## config.mk

```make
export PLATFORM = ihp-sg13g2
export DESIGN_NAME = fpu_issue_queue
export DESIGN_NICKNAME = d
export VERILOG_FILES = /design/src/rtl/fpu_issue_queue.sv
export SDC_FILE = /design/constraint.sdc
export NUM_CORES = 1
export LEC_CHECK = 0
export BUFFER_PORTS_ARGS = -buffer_cell sg13g2_buf_2
export CAP_MARGIN = 20
export CORE_UTILIZATION = 58
export CTS_CLUSTER_DIAMETER = 150
export DETAILED_ROUTE_END_ITERATION = 10
export PLACE_DENSITY = 0.9
export SLEW_MARGIN = 5
export SYNTH_ARGS = -nofsm -noshare
export SYNTH_HDL_FRONTEND = slang
export SYNTH_SLANG_ARGS = --single-unit
```

## constraint.sdc

```tcl
create_clock -name clk -period 1.5 [get_ports clk]
set_clock_uncertainty 0.2 [all_clocks]
set_input_delay 0.15 -clock clk [delete_from_list [all_inputs] [get_ports clk]]
set_output_delay 0.15 -clock clk [all_outputs]
set_load 0.1 [all_outputs]
```

## src/rtl/fpu_issue_queue.sv

```systemverilog
`default_nettype none
// ============================================================================
// Module   : fpu_issue_queue
// Purpose  : DEPTH-entry FIFO of FPU instructions with a start/done issue FSM.
//            Optional macro FPU_ISSUE_OPCHECK_EN drops opcodes 4..7 at intake.
// Revision : 1.0  initial release
// ============================================================================
module fpu_issue_queue #(
    parameter int DEPTH = 4
) (
    input  logic                     clk,
    input  logic                     rst,
    input  logic                     in_valid,
    output logic                     in_ready,
    input  logic [2:0]               in_op,
    input  logic [1:0]               in_rmode,
    input  logic [31:0]              in_opa,
    input  logic [31:0]              in_opb,
    output logic                     fpu_start,
    output logic [2:0]               fpu_op,
    output logic [1:0]               rmode,
    output logic [31:0]              opa,
    output logic [31:0]              opb,
    input  logic                     fpu_done,
    output logic                     busy,
    output logic [$clog2(DEPTH):0]   count,
    output logic                     illegal_op,
    output logic [15:0]              issued_cnt
);

    localparam int PW = $clog2(DEPTH);
    localparam int CW = PW + 1;
    localparam int EW = 3 + 2 + 32 + 32;
    localparam logic [CW-1:0] C_FULL = CW'(DEPTH);

    typedef enum logic [1:0] {
        IDLE  = 2'd0,
        ISSUE = 2'd1,
        WAIT  = 2'd2
    } state_t;

    state_t        r_state;
    state_t        w_state_nxt;
    logic [EW-1:0] r_mem [DEPTH];
    logic [PW-1:0] r_wr_ptr;
    logic [PW-1:0] r_rd_ptr;
    logic          w_accept;
    logic          w_push;
    logic          w_pop;

    // Ready comes from the registered count only, so a same-cycle pop never frees a slot.
    assign in_ready = (count < C_FULL);
    assign w_accept = in_valid && in_ready;

`ifdef FPU_ISSUE_OPCHECK_EN
    assign w_push = w_accept && !in_op[2];

    always_ff @(posedge clk) begin
        if (rst) begin
            illegal_op <= 1'b0;
        end else begin
            illegal_op <= w_accept && in_op[2];
        end
    end
`else
    assign w_push     = w_accept;
    assign illegal_op = 1'b0;
`endif

    always_comb begin
        w_state_nxt = r_state;
        fpu_start   = 1'b0;
        w_pop       = 1'b0;
        busy        = (r_state != IDLE);
        case (r_state)
            IDLE: begin
                if (count != '0) begin
                    w_pop       = 1'b1;
                    w_state_nxt = ISSUE;
                end
            end
            ISSUE: begin
                fpu_start   = 1'b1;
                w_state_nxt = WAIT;
            end
            WAIT: begin
                if (fpu_done) begin
                    w_state_nxt = IDLE;
                end
            end
            default: w_state_nxt = IDLE;
        endcase
    end

    always_ff @(posedge clk) begin
        if (rst) begin
            r_state <= IDLE;
        end else begin
            r_state <= w_state_nxt;
        end
    end

    always_ff @(posedge clk) begin
        if (w_push) begin
            r_mem[r_wr_ptr] <= {in_op, in_rmode, in_opa, in_opb};
        end
    end

    always_ff @(posedge clk) begin
        if (rst) begin
            r_wr_ptr <= '0;
            r_rd_ptr <= '0;
            count    <= '0;
        end else begin
            if (w_push) begin
                r_wr_ptr <= r_wr_ptr + 1'b1;
            end
            if (w_pop) begin
                r_rd_ptr <= r_rd_ptr + 1'b1;
            end
            case ({w_push, w_pop})
                2'b10:   count <= count + 1'b1;
                2'b01:   count <= count - 1'b1;
                default: count <= count;
            endcase
        end
    end

    // Issued fields move only on the pop, keeping them stable through the done cycle.
    always_ff @(posedge clk) begin
        if (rst) begin
            fpu_op <= '0;
            rmode  <= '0;
            opa    <= '0;
            opb    <= '0;
        end else if (w_pop) begin
            {fpu_op, rmode, opa, opb} <= r_mem[r_rd_ptr];
        end
    end

    always_ff @(posedge clk) begin
        if (rst) begin
            issued_cnt <= '0;
        end else if ((r_state == WAIT) && fpu_done) begin
            issued_cnt <= issued_cnt + 16'd1;
        end
    end

endmodule
`default_nettype wire

```

==> impl_metrics.py, run 1 <==
metrics = {
    "min_path": {
        "holdCritStartpoint": "in_valid",
        "hp-class": "in -> reg",
        "hold_depth": 5,
    },
    "power_and_ir_drop": {
        "switching_share": 0.2398,
        "clkPwrFrac": 0.227,
        "vdd_drop_max_mv": 16.52,
        "p_leak_nw": 1089,
        "power_frac_comb": 0.235,
        "sequentialPowerShare": 0.537,
        "power.switching_w": 0.008363,
        "pwr_density_cell_mw_per_mm2": 919.6,
        "p_int_w": 0.02651,
    },
    "clocking": {
        "cts_num_sinks": 370,
        "clk_path_buf_depth": 3,
        "htree_levels": 3,
        "cts.clk_slew.worst_paths_ns": 0.03,
        "cts_buffers": 56,
        "clock_latency_ns": 0.32,
        "clock-root-buffer": "buf_8",
        "cts_tree": "built",
    },
    "grt": {
        "antenna_found_initial": 0,
        "grt_start_max_net_pins": 9,
        "grt_pass1_vias": 11220,
        "track_usage": 0.1052,
        "gr-usage-metal4": 0.003697,
        "use_metal3": 0.1431,
        "grt_busiest_layer": "Metal2",
        "use_metal2": 0.2904,
        "overflow": 0,
        "grt_pass1_wl_um": 83690,
    },
    "final_layout": {
        "final_cell_mix": "tiehi, dfrbpq_1, mux2_1",
        "fin_nets": 1915,
        "finalNonFillerCells": 1842,
        "syn2layout_area_growth_pct": 29.68,
        "n_antenna_cell": 0,
        "mostFrequentLayoutCell": "tiehi",
        "drive_gt1_frac": 0.1721,
        "fillers": 1778,
        "fin_util": 0.7585,
        "finalInstanceArea_sq_mm": 0.03792,
    },
    "floorplanning": {
        "die_y_um": 259.5,
        "rows": 59,
        "design.core.area_sq_mm": 0.04999,
        "initial_utilization": 0.5849,
        "io_pins": 165,
        "die_x_um": 259.5,
        "nWellTaps": 0,
        "die_area_sq_mm": 0.06735,
    },
    "logic_synthesis": {
        "synth_compound_area_frac": 0.02513,
        "ys_seq_elements": 370,
        "netlist_instances": 1116,
        "synthXorXnorAreaFrac": 0.007446,
        "synth_seq_area_share": 0.6199,
        "synthMuxAreaShare": 0.2655,
        "synth_area_sq_mm": 0.02924,
        "yosysUniqueCellTypes": 30,
        "yosys_warnings": 1,
        "avgSynthCellArea_sq_um": 26.20,
        "synth-simple-area-share": 0.05473,
        "synth_comb_area_leader": "multiplexers",
    },
    "detailed_routing": {
        "via_per_inst": 5.669,
        "drc_errors": 0,
        "wire_per_inst_um": 29.98,
        "final_antenna_net_count": 0,
        "first_pass_iters": 4,
        "wl_um": 55220,
        "vias": 10440,
        "drt_iter0_markers": 480,
    },
    "setup_path": {
        "crit_required_ns": 1.50,
        "ff2ff_path_depth": 6,
        "worstPathArrival_ns": 1.45,
        "cp-end-kind": "register",
        "setup.worst_path.class": "in -> reg",
        "crit_path_start": "fpu_done",
        "crit_fanout": 7,
        "rr_startpoint": "count[2]$_SDFFE_PP0P_",
        "start_kind": "input port",
    },
    "timing": {
        "finalHoldViolCount": 0,
        "period_share": 0.9707,
        "final-setup-viol-count": 0,
        "slew_violations": 0,
        "fanout_violations": 0,
        "slew_headroom": 0.8987,
        "fin_crit_ns": 1.456,
        "worst_slew_pin_slew_ns": 0.2541,
        "rsz0062_at_grt": "yes",
        "fmax_mhz": 686.8,
        "fin_setup_tns_ns": 0,
    },
    "placement": {
        "place.gp.congestion": 0.5066,
        "dp.final_hpwl_um": 39920,
        "dpl_cell_area_sq_mm": 0.03414,
        "dp.cells": 1700,
        "portBuffers": 163,
    },
    "outcome": {
        "status": "complete, no violations",
    },
    "flow_run": {
        "drv_cap": 0,
    },
}
## repair_timing
action | CTS | global route
resized for setup | 0 | 18
setup endpoints to repair | 0 | 165
setup buffers | 0 | 11
hold endpoints to repair | 290 | 0
hold buffers | 73 | 0
## metrics by stage
| step | total power [W] | hold WS [ns] | setup WS (ns) |
|---|---|---|---|
| final | 0.03487 | 0.04120 | 0.04390 |
| after global routing | 0.03595 | 0.05470 | -0.01991 |
| after CTS | 0.03484 | 0.001863 | 0.04874 |
| after detailed placement | 0.02676 | 0.08490 | 0.008020 |
| after global placement | 0.02642 | 0.08388 | 0.01476 |
| after floorplan | 0.02458 | 0.07913 | -0.01085 |
## registers in the layout, indices dropped and copies added (netlist names), 3 cells and up
name	count
count	3
fpu_op	3
opa	32
r_mem	276
opb	32
issued_cnt	16
## final timing paths
check / to / slack [ns]
setup reg to reg: r_mem[1][68]$_DFFE_PP_ / 0.05
hold reg to reg: fpu_op[2]$_SDFFE_PP0P_ / 0.10
hold / removal: count[1]$_SDFFE_PP0P_ / 0.04
setup / recovery: issued_cnt[12]$_SDFFE_PP0P_ / 0.04
## critical path, cell delays in order
cell	delay, ns
dlygate4sd3_1	0.35
buf_2	0.09
nand3b_1	0.12
buf_4	0.13
nor4_2	0.14
buf_4	0.16
buf_1	0.08
nand3_1	0.09
mux2_1	0.14
## power groups by stage
stage               sequential [W]  combinational [W]  clock (W)
floorplan                   0.0202            0.00434          0
global placement            0.0187            0.00776          0
detailed placement          0.0188            0.00794          0
CTS                         0.0187            0.00813    0.00797
global route                0.0190            0.00866    0.00833
finish                      0.0187            0.00820    0.00793
## cell families after synthesis
logic type | after synthesis
AND/OR/NAND/NOR | 206
AO/OA/AOI/OAI | 80
other | 2
buffers and inverters | 91
XOR/XNOR | 15
flip-flops | 370
multiplexers | 352
## synthesized netlist by cell type
cell type    n  area [sq um]
a22oi_1      1         10.85
nand3_1      3         27.22
mux4_1      69          2629
inv_1       10         54.43
and4_1       1         14.52
a21o_1       2         25.40
nor4_2       1         21.77
nor2_1      27         196.0
mux2_1     283          5135
buf_1       38         275.8
nand4_1      4         43.55
xnor2_1     14         203.2
tiehi        1         7.258
or2_1        2         18.14
nor2b_1     10         90.72
tielo        1         7.258
nand3b_1     1         12.70
and2_1       1         9.072
buf_4        6         87.09
and3_1       1         12.70
nand2_1    144          1045
buf_8        2         47.17
a21oi_1     73         662.3
dfrbpq_1   370         18130
nor3_1       7         63.50
buf_2       35         317.5
nor4_1       3         32.66
o21ai_1      4         36.29
xor2_1       1         14.52
nor2b_2      1         12.70
## per-layer routing
metal	up-vias	wire length, um
Metal5	-	36
Metal4	8	1613
Metal3	174	20950
Metal2	4841	32620
Metal1	5420	-
## area by class of cell
class                           instances  area, sq um  share of cell area
Tie cell                              371         2693             0.07101
Clock buffer                           58         2435             0.06422
Timing Repair Buffer                  380         4269              0.1126
Multi-Input combinational cell        653        10320              0.2723
Inverter                               10        54.43            0.001436
Sequential cell                       370        18140              0.4785
No activity file was read; power rests on OpenSTA's default activity.
==> run 2: changes to the inputs <==
Settings changed: CTS_CLUSTER_SIZE set to 4, REMOVE_ABC_BUFFERS set to 1.
==> impl_metrics.py, run 2 (synthesis gave the netlist of run 1 again) <==
metrics = {
    "setup_path": {
        "setup.worst_path.class": "in -> reg",
        "cp_num_buf_inv": 5,
        "crit_fanout": 6,
        "cp_cell_sequence": "dlygate4sd3_1, buf_2, nor2b_2, nand2_2, nor2_2, buf_8, buf_4, buf_2, mux2_1",
        "worstPathArrival_ns": 1.58,
        "rr_startpoint": "count[2]$_SDFFE_PP0P_",
        "crit_required_ns": 1.57,
        "r2r_end": "r_mem[1][24]$_DFFE_PP_",
        "rrSetupSlack_ns": 0,
        "start_kind": "input port",
        "crit_path_start": "in_valid",
        "slowest_delay_ns": 0.35,
        "critical-path-top-delay-family": "buffers and inverters",
        "cp_slowest_cell": "dlygate4sd3_1",
        "cp-end-kind": "register",
        "ff2ff_path_depth": 7,
        "crit_path_frequent_cell": "buf_2",
    },
    "grt": {
        "grt_start_max_net_pins": 17,
        "antenna_found_initial": 0,
        "track_usage": 0.1220,
        "overflow": 0,
        "grt_pass1_wl_um": 95780,
        "grt_pass1_vias": 12130,
    },
    "detailed_routing": {
        "drc_errors": 0,
        "via_per_inst": 5.992,
        "final_antenna_net_count": 0,
        "first_pass_iters": 5,
        "wire_per_inst_um": 33.59,
        "wl_um": 63820,
        "vias": 11390,
        "drt_iter0_markers": 644,
    },
    "final_layout": {
        "final_cell_mix": "tiehi, dfrbpq_1, mux2_1",
        "n_antenna_cell": 0,
        "largest_reg_flops": 276,
        "reg_top3": "r_mem: 276 flops, opa: 32 flops, opb: 32 flops",
        "multi_input_area_sq_mm": 0.01036,
        "seq_area_sq_mm": 0.01813,
        "drive_gt1_frac": 0.1968,
        "regMostFlops": "r_mem",
        "fin_nets": 1971,
        "mostFrequentLayoutCell": "tiehi",
        "fillers": 1464,
        "syn2layout_area_growth_pct": 39.32,
    },
    "timing": {
        "fanout_violations": 1,
        "period_share": 1.006,
        "finalHoldViolCount": 0,
        "slew_violations": 0,
        "fin_crit_ns": 1.509,
        "worst_slew_pin_slew_ns": 0.3261,
        "fmax_mhz": 662.7,
        "final-setup-viol-count": 5,
        "hold-worst-slack_ns": 0.09284,
        "slew_headroom": 0.8699,
        "layout_setup_ws_ns": -0.008982,
    },
    "clocking": {
        "clock_latency_ns": 0.40,
        "clk_path_buf_depth": 3,
        "cts_buffers": 110,
        "cts_num_sinks": 370,
        "cts.clk_slew.worst_paths_ns": 0.02,
        "htree_levels": 4,
        "clock-root-buffer": "buf_8",
        "cts_tree": "built",
    },
    "flow_run": {
        "drv_cap": 0,
    },
    "floorplanning": {
        "design.core.area_sq_mm": 0.04999,
        "initial_utilization": 0.5849,
        "io_pins": 165,
        "nWellTaps": 0,
        "die_y_um": 259.5,
        "rows": 59,
        "die_area_sq_mm": 0.06735,
        "die_x_um": 259.5,
    },
    "placement": {
        "portBuffers": 163,
        "place.gp.congestion": 0.5166,
        "dp.final_hpwl_um": 38840,
    },
    "min_path": {
        "min_to": "opb[16]$_SDFFE_PP0P_",
        "holdCritStartpoint": "opb[16]$_SDFFE_PP0P_",
        "hp-class": "reg -> reg",
        "hold_depth": 2,
    },
    "power_and_ir_drop": {
        "vdd_drop_max_mv": 10.83,
        "finalPower_w": 0.04225,
        "p_leak_nw": 1018,
        "pwr_density_cell_mw_per_mm2": 1037,
    },
    "outcome": {
        "violations": "max-fanout violations, negative setup slack",
        "status": "finished with violations",
    },
}
==> run 2: stage by stage <==
step                      worst slack [ns]  utilization  TNS (ns)  instances  area [sq um]
after global routing              -0.05306       0.8148    -1.380       1900         40740
after floorplan                     -3.161            -   -834.82       1404         31190
after global placement             0.02276       0.6855         0       1707         34270
after detailed placement          -0.04773       0.6855   -0.3056       1707         34270
after CTS                         -0.01208       0.8121  -0.01208       1893         40600
final                            -0.008982       0.8148  -0.02654       1900         40740
==> run 2: worst max path at each step <==
stage / depth (start not counted) / slack, ns / endpoint
4_1_cts: 7 / -0.01 / opa[24]$_SDFFE_PP0P_
6_report: 9 / -0.009 / r_mem[1][24]$_DFFE_PP_
3_3_place_gp: 7 / 0.02 / r_mem[0][4]$_DFFE_PP_
2_1_floorplan: 4 / -3.16 / r_mem[0][0]$_DFFE_PP_
3_5_place_dp: 6 / -0.05 / opb[21]$_SDFFE_PP0P_
5_1_grt: 7 / -0.05 / r_mem[1][24]$_DFFE_PP_
==> run 2: timing repair <==
| action | CTS | global route |
|---|---|---|
| gates resized for setup | 10 | 16 |
| pin swaps | 0 | 3 |
| hold endpoints to repair | 313 | 0 |
| endpoints found under the setup margin | 65 | 109 |
| setup buffers | 0 | 7 |
| hold buffers | 72 | 0 |
==> run 2: cell type report <==
type                       count  area share
sequential                   370      0.4450
clock inverter                 1   0.0001782
timing repair buffer         382      0.1077
tie                          371     0.06610
clock buffer                 113      0.1253
inverter                      10    0.001381
multi-input combinational    653      0.2543
==> run 2: power breakdown <==
group          total [W]  switching (W)  internal (W)
Clock             0.0148        0.00399        0.0108
Combinational    0.00852        0.00466       0.00385
Sequential        0.0189        0.00130        0.0176
==> run 2: worst min-delay path, cell delays in order, from the launching register on <==
cell and delay [ns]:
dfrbpq_1 0.17, nand2_1 0.03, a21oi_1 0.05
==> run 2: metal layers <==
layer / GRT usage / routed length, um / vias up
Metal5: 0 / 14 / -
Metal1: - / - / 5573
Metal3: 0.1738 / 25520 / 374
Metal4: 0.005991 / 2758 / 2
Metal2: 0.3252 / 35530 / 5436
==> run 3: changes to the inputs <==
Settings changed: SKIP_CTS_REPAIR_TIMING set to 1.
==> impl_metrics.py, run 3 (synthesis gave the netlist of run 1 again) <==
metrics = {
    "outcome": {
        "status": "finished with violations",
        "violations": "negative hold slack, max-fanout violations",
    },
    "clocking": {
        "cts_buffers": 110,
        "cts.clk_slew.worst_paths_ns": 0.02,
        "clock-root-buffer": "buf_8",
        "htree_levels": 4,
        "clock_latency_ns": 0.40,
        "clk_path_buf_depth": 3,
        "cts_tree": "built",
        "cts_num_sinks": 370,
    },
    "setup_path": {
        "crit_fanout": 8,
        "cp-end-kind": "register",
        "crit_required_ns": 1.57,
        "cp.depth": 9,
        "critical-path-top-delay-family": "buffers and inverters",
        "ff2ff_path_depth": 7,
        "cp_num_buf_inv": 6,
        "cp_cell_sequence": "dlygate4sd3_1, buf_2, nor2b_2, inv_2, nor3_1, buf_2, buf_8, buf_2, mux2_1",
        "cp_slowest_cell": "dlygate4sd3_1",
        "start_kind": "input port",
        "setup.worst_path.class": "in -> reg",
        "slowest_delay_ns": 0.35,
        "worstPathArrival_ns": 1.56,
        "crit_path_frequent_cell": "buf_2",
    },
    "timing": {
        "fin_setup_tns_ns": 0,
        "worst_slew_pin_slew_ns": 0.3223,
        "hold-worst-slack_ns": -0.2189,
        "period_share": 0.9912,
        "slew_headroom": 0.8715,
        "fmax_mhz": 672.6,
        "fanout_violations": 1,
        "rsz0062_at_grt": "yes",
        "finalHoldViolCount": 4,
        "slew_violations": 0,
        "fin_crit_ns": 1.487,
        "final-setup-viol-count": 0,
    },
    "detailed_routing": {
        "drt_iter0_markers": 630,
        "final_antenna_net_count": 0,
        "drc_errors": 0,
        "vias": 11270,
        "via_per_inst": 5.944,
        "first_pass_iters": 5,
        "wire_per_inst_um": 33.10,
        "wl_um": 62760,
    },
    "floorplanning": {
        "rows": 59,
        "die_area_sq_mm": 0.06735,
        "io_pins": 165,
        "die_x_um": 259.5,
        "nWellTaps": 0,
        "initial_utilization": 0.5849,
        "design.core.area_sq_mm": 0.04999,
        "die_y_um": 259.5,
    },
    "grt": {
        "track_usage": 0.1130,
        "antenna_found_initial": 0,
        "overflow": 0,
        "grt_pass1_wl_um": 89320,
        "grt_start_max_net_pins": 17,
        "grt_pass1_vias": 11660,
    },
    "flow_run": {
        "drv_cap": 0,
    },
    "power_and_ir_drop": {
        "vdd_drop_max_mv": 18.50,
        "sequentialPowerShare": 0.448,
        "switching_share": 0.2351,
        "clkPwrFrac": 0.351,
        "power_frac_comb": 0.201,
        "p_int_w": 0.03227,
        "pwr_density_cell_mw_per_mm2": 1037,
        "power.switching_w": 0.009920,
        "p_leak_nw": 1021,
    },
    "final_layout": {
        "fin_util": 0.8136,
        "largest_reg_flops": 276,
        "final_cell_mix": "tiehi, dfrbpq_1, mux2_1",
        "finalNonFillerCells": 1896,
        "fin_nets": 1967,
        "mostFrequentLayoutCell": "tiehi",
        "reg_top3": "r_mem: 276 flops, opa: 32 flops, opb: 32 flops",
        "n_antenna_cell": 0,
        "fillers": 1457,
        "drive_gt1_frac": 0.1951,
        "regMostFlops": "r_mem",
        "syn2layout_area_growth_pct": 39.11,
    },
    "placement": {
        "place.gp.congestion": 0.5166,
        "dp.cells": 1707,
        "dp.final_hpwl_um": 38840,
        "portBuffers": 163,
    },
    "min_path": {
        "hold_depth": 2,
        "hp-class": "in -> reg",
    },
}
[run 3: changes by cell type in the layout (fill, tap and decap cells not counted)]
cell	delta
buf_1	-1
dlygate4sd3_1	-1
a21oi_1	+1
a21oi_2	-1
nor2_1	+1
nor2_2	-1
buf_4	-2
[run 3: path summary, 6_finish.rpt]
check                           endpoint  slack [ns]                   from
setup / recovery  r_mem[2][24]$_DFFE_PP_        0.01               in_valid
hold / removal    r_mem[0][42]$_DFFE_PP_       -0.22             in_opa[10]
setup reg to reg  r_mem[2][24]$_DFFE_PP_        0.02  count[2]$_SDFFE_PP0P_
hold reg to reg      opb[2]$_SDFFE_PP0P_        0.09    opb[2]$_SDFFE_PP0P_
[run 3: metrics by stage]
| stage | cell area (sq um) | total power, W | worst slack, ns |
|---|---|---|---|
| floorplan | 31190 | 0.02505 | -3.161 |
| global placement | 34270 | 0.02650 | 0.02276 |
| detailed placement | 34270 | 0.02681 | -0.04773 |
| CTS | 39380 | 0.04182 | -0.1522 |
| global route | 40670 | 0.04332 | -0.1104 |
| finish | 40670 | 0.04219 | 0.01327 |
[run 3: final cells by class]
| type | count | area [sq um] | area share |
|---|---|---|---|
| multi-input combinational | 653 | 10350 | 0.2545 |
| clock inverter | 1 | 7.258 | 0.0001784 |
| tie | 371 | 2693 | 0.06620 |
| timing repair buffer | 378 | 4335 | 0.1066 |
| sequential | 370 | 18130 | 0.4457 |
| inverter | 10 | 56.25 | 0.001383 |
| clock buffer | 113 | 5104 | 0.1255 |
[run 3: routing by layer]
layer / vias to the layer above / track usage / routed length, um
Metal4: 6 / 0.002231 / 2193
Metal1: 5556 / - / -
Metal2: 5395 / 0.2920 / 35040
Metal3: 313 / 0.1706 / 25460
Metal5: - / 0 / 59
[run 3: power groups by stage]
stage	sequential, W	clock [W]	combinational, W
after global routing	0.0191	0.0153	0.00894
after CTS	0.0188	0.0148	0.00819
after detailed placement	0.0188	0	0.00798
after global placement	0.0187	0	0.00782
final	0.0189	0.0148	0.00848
after floorplan	0.0204	0	0.00461
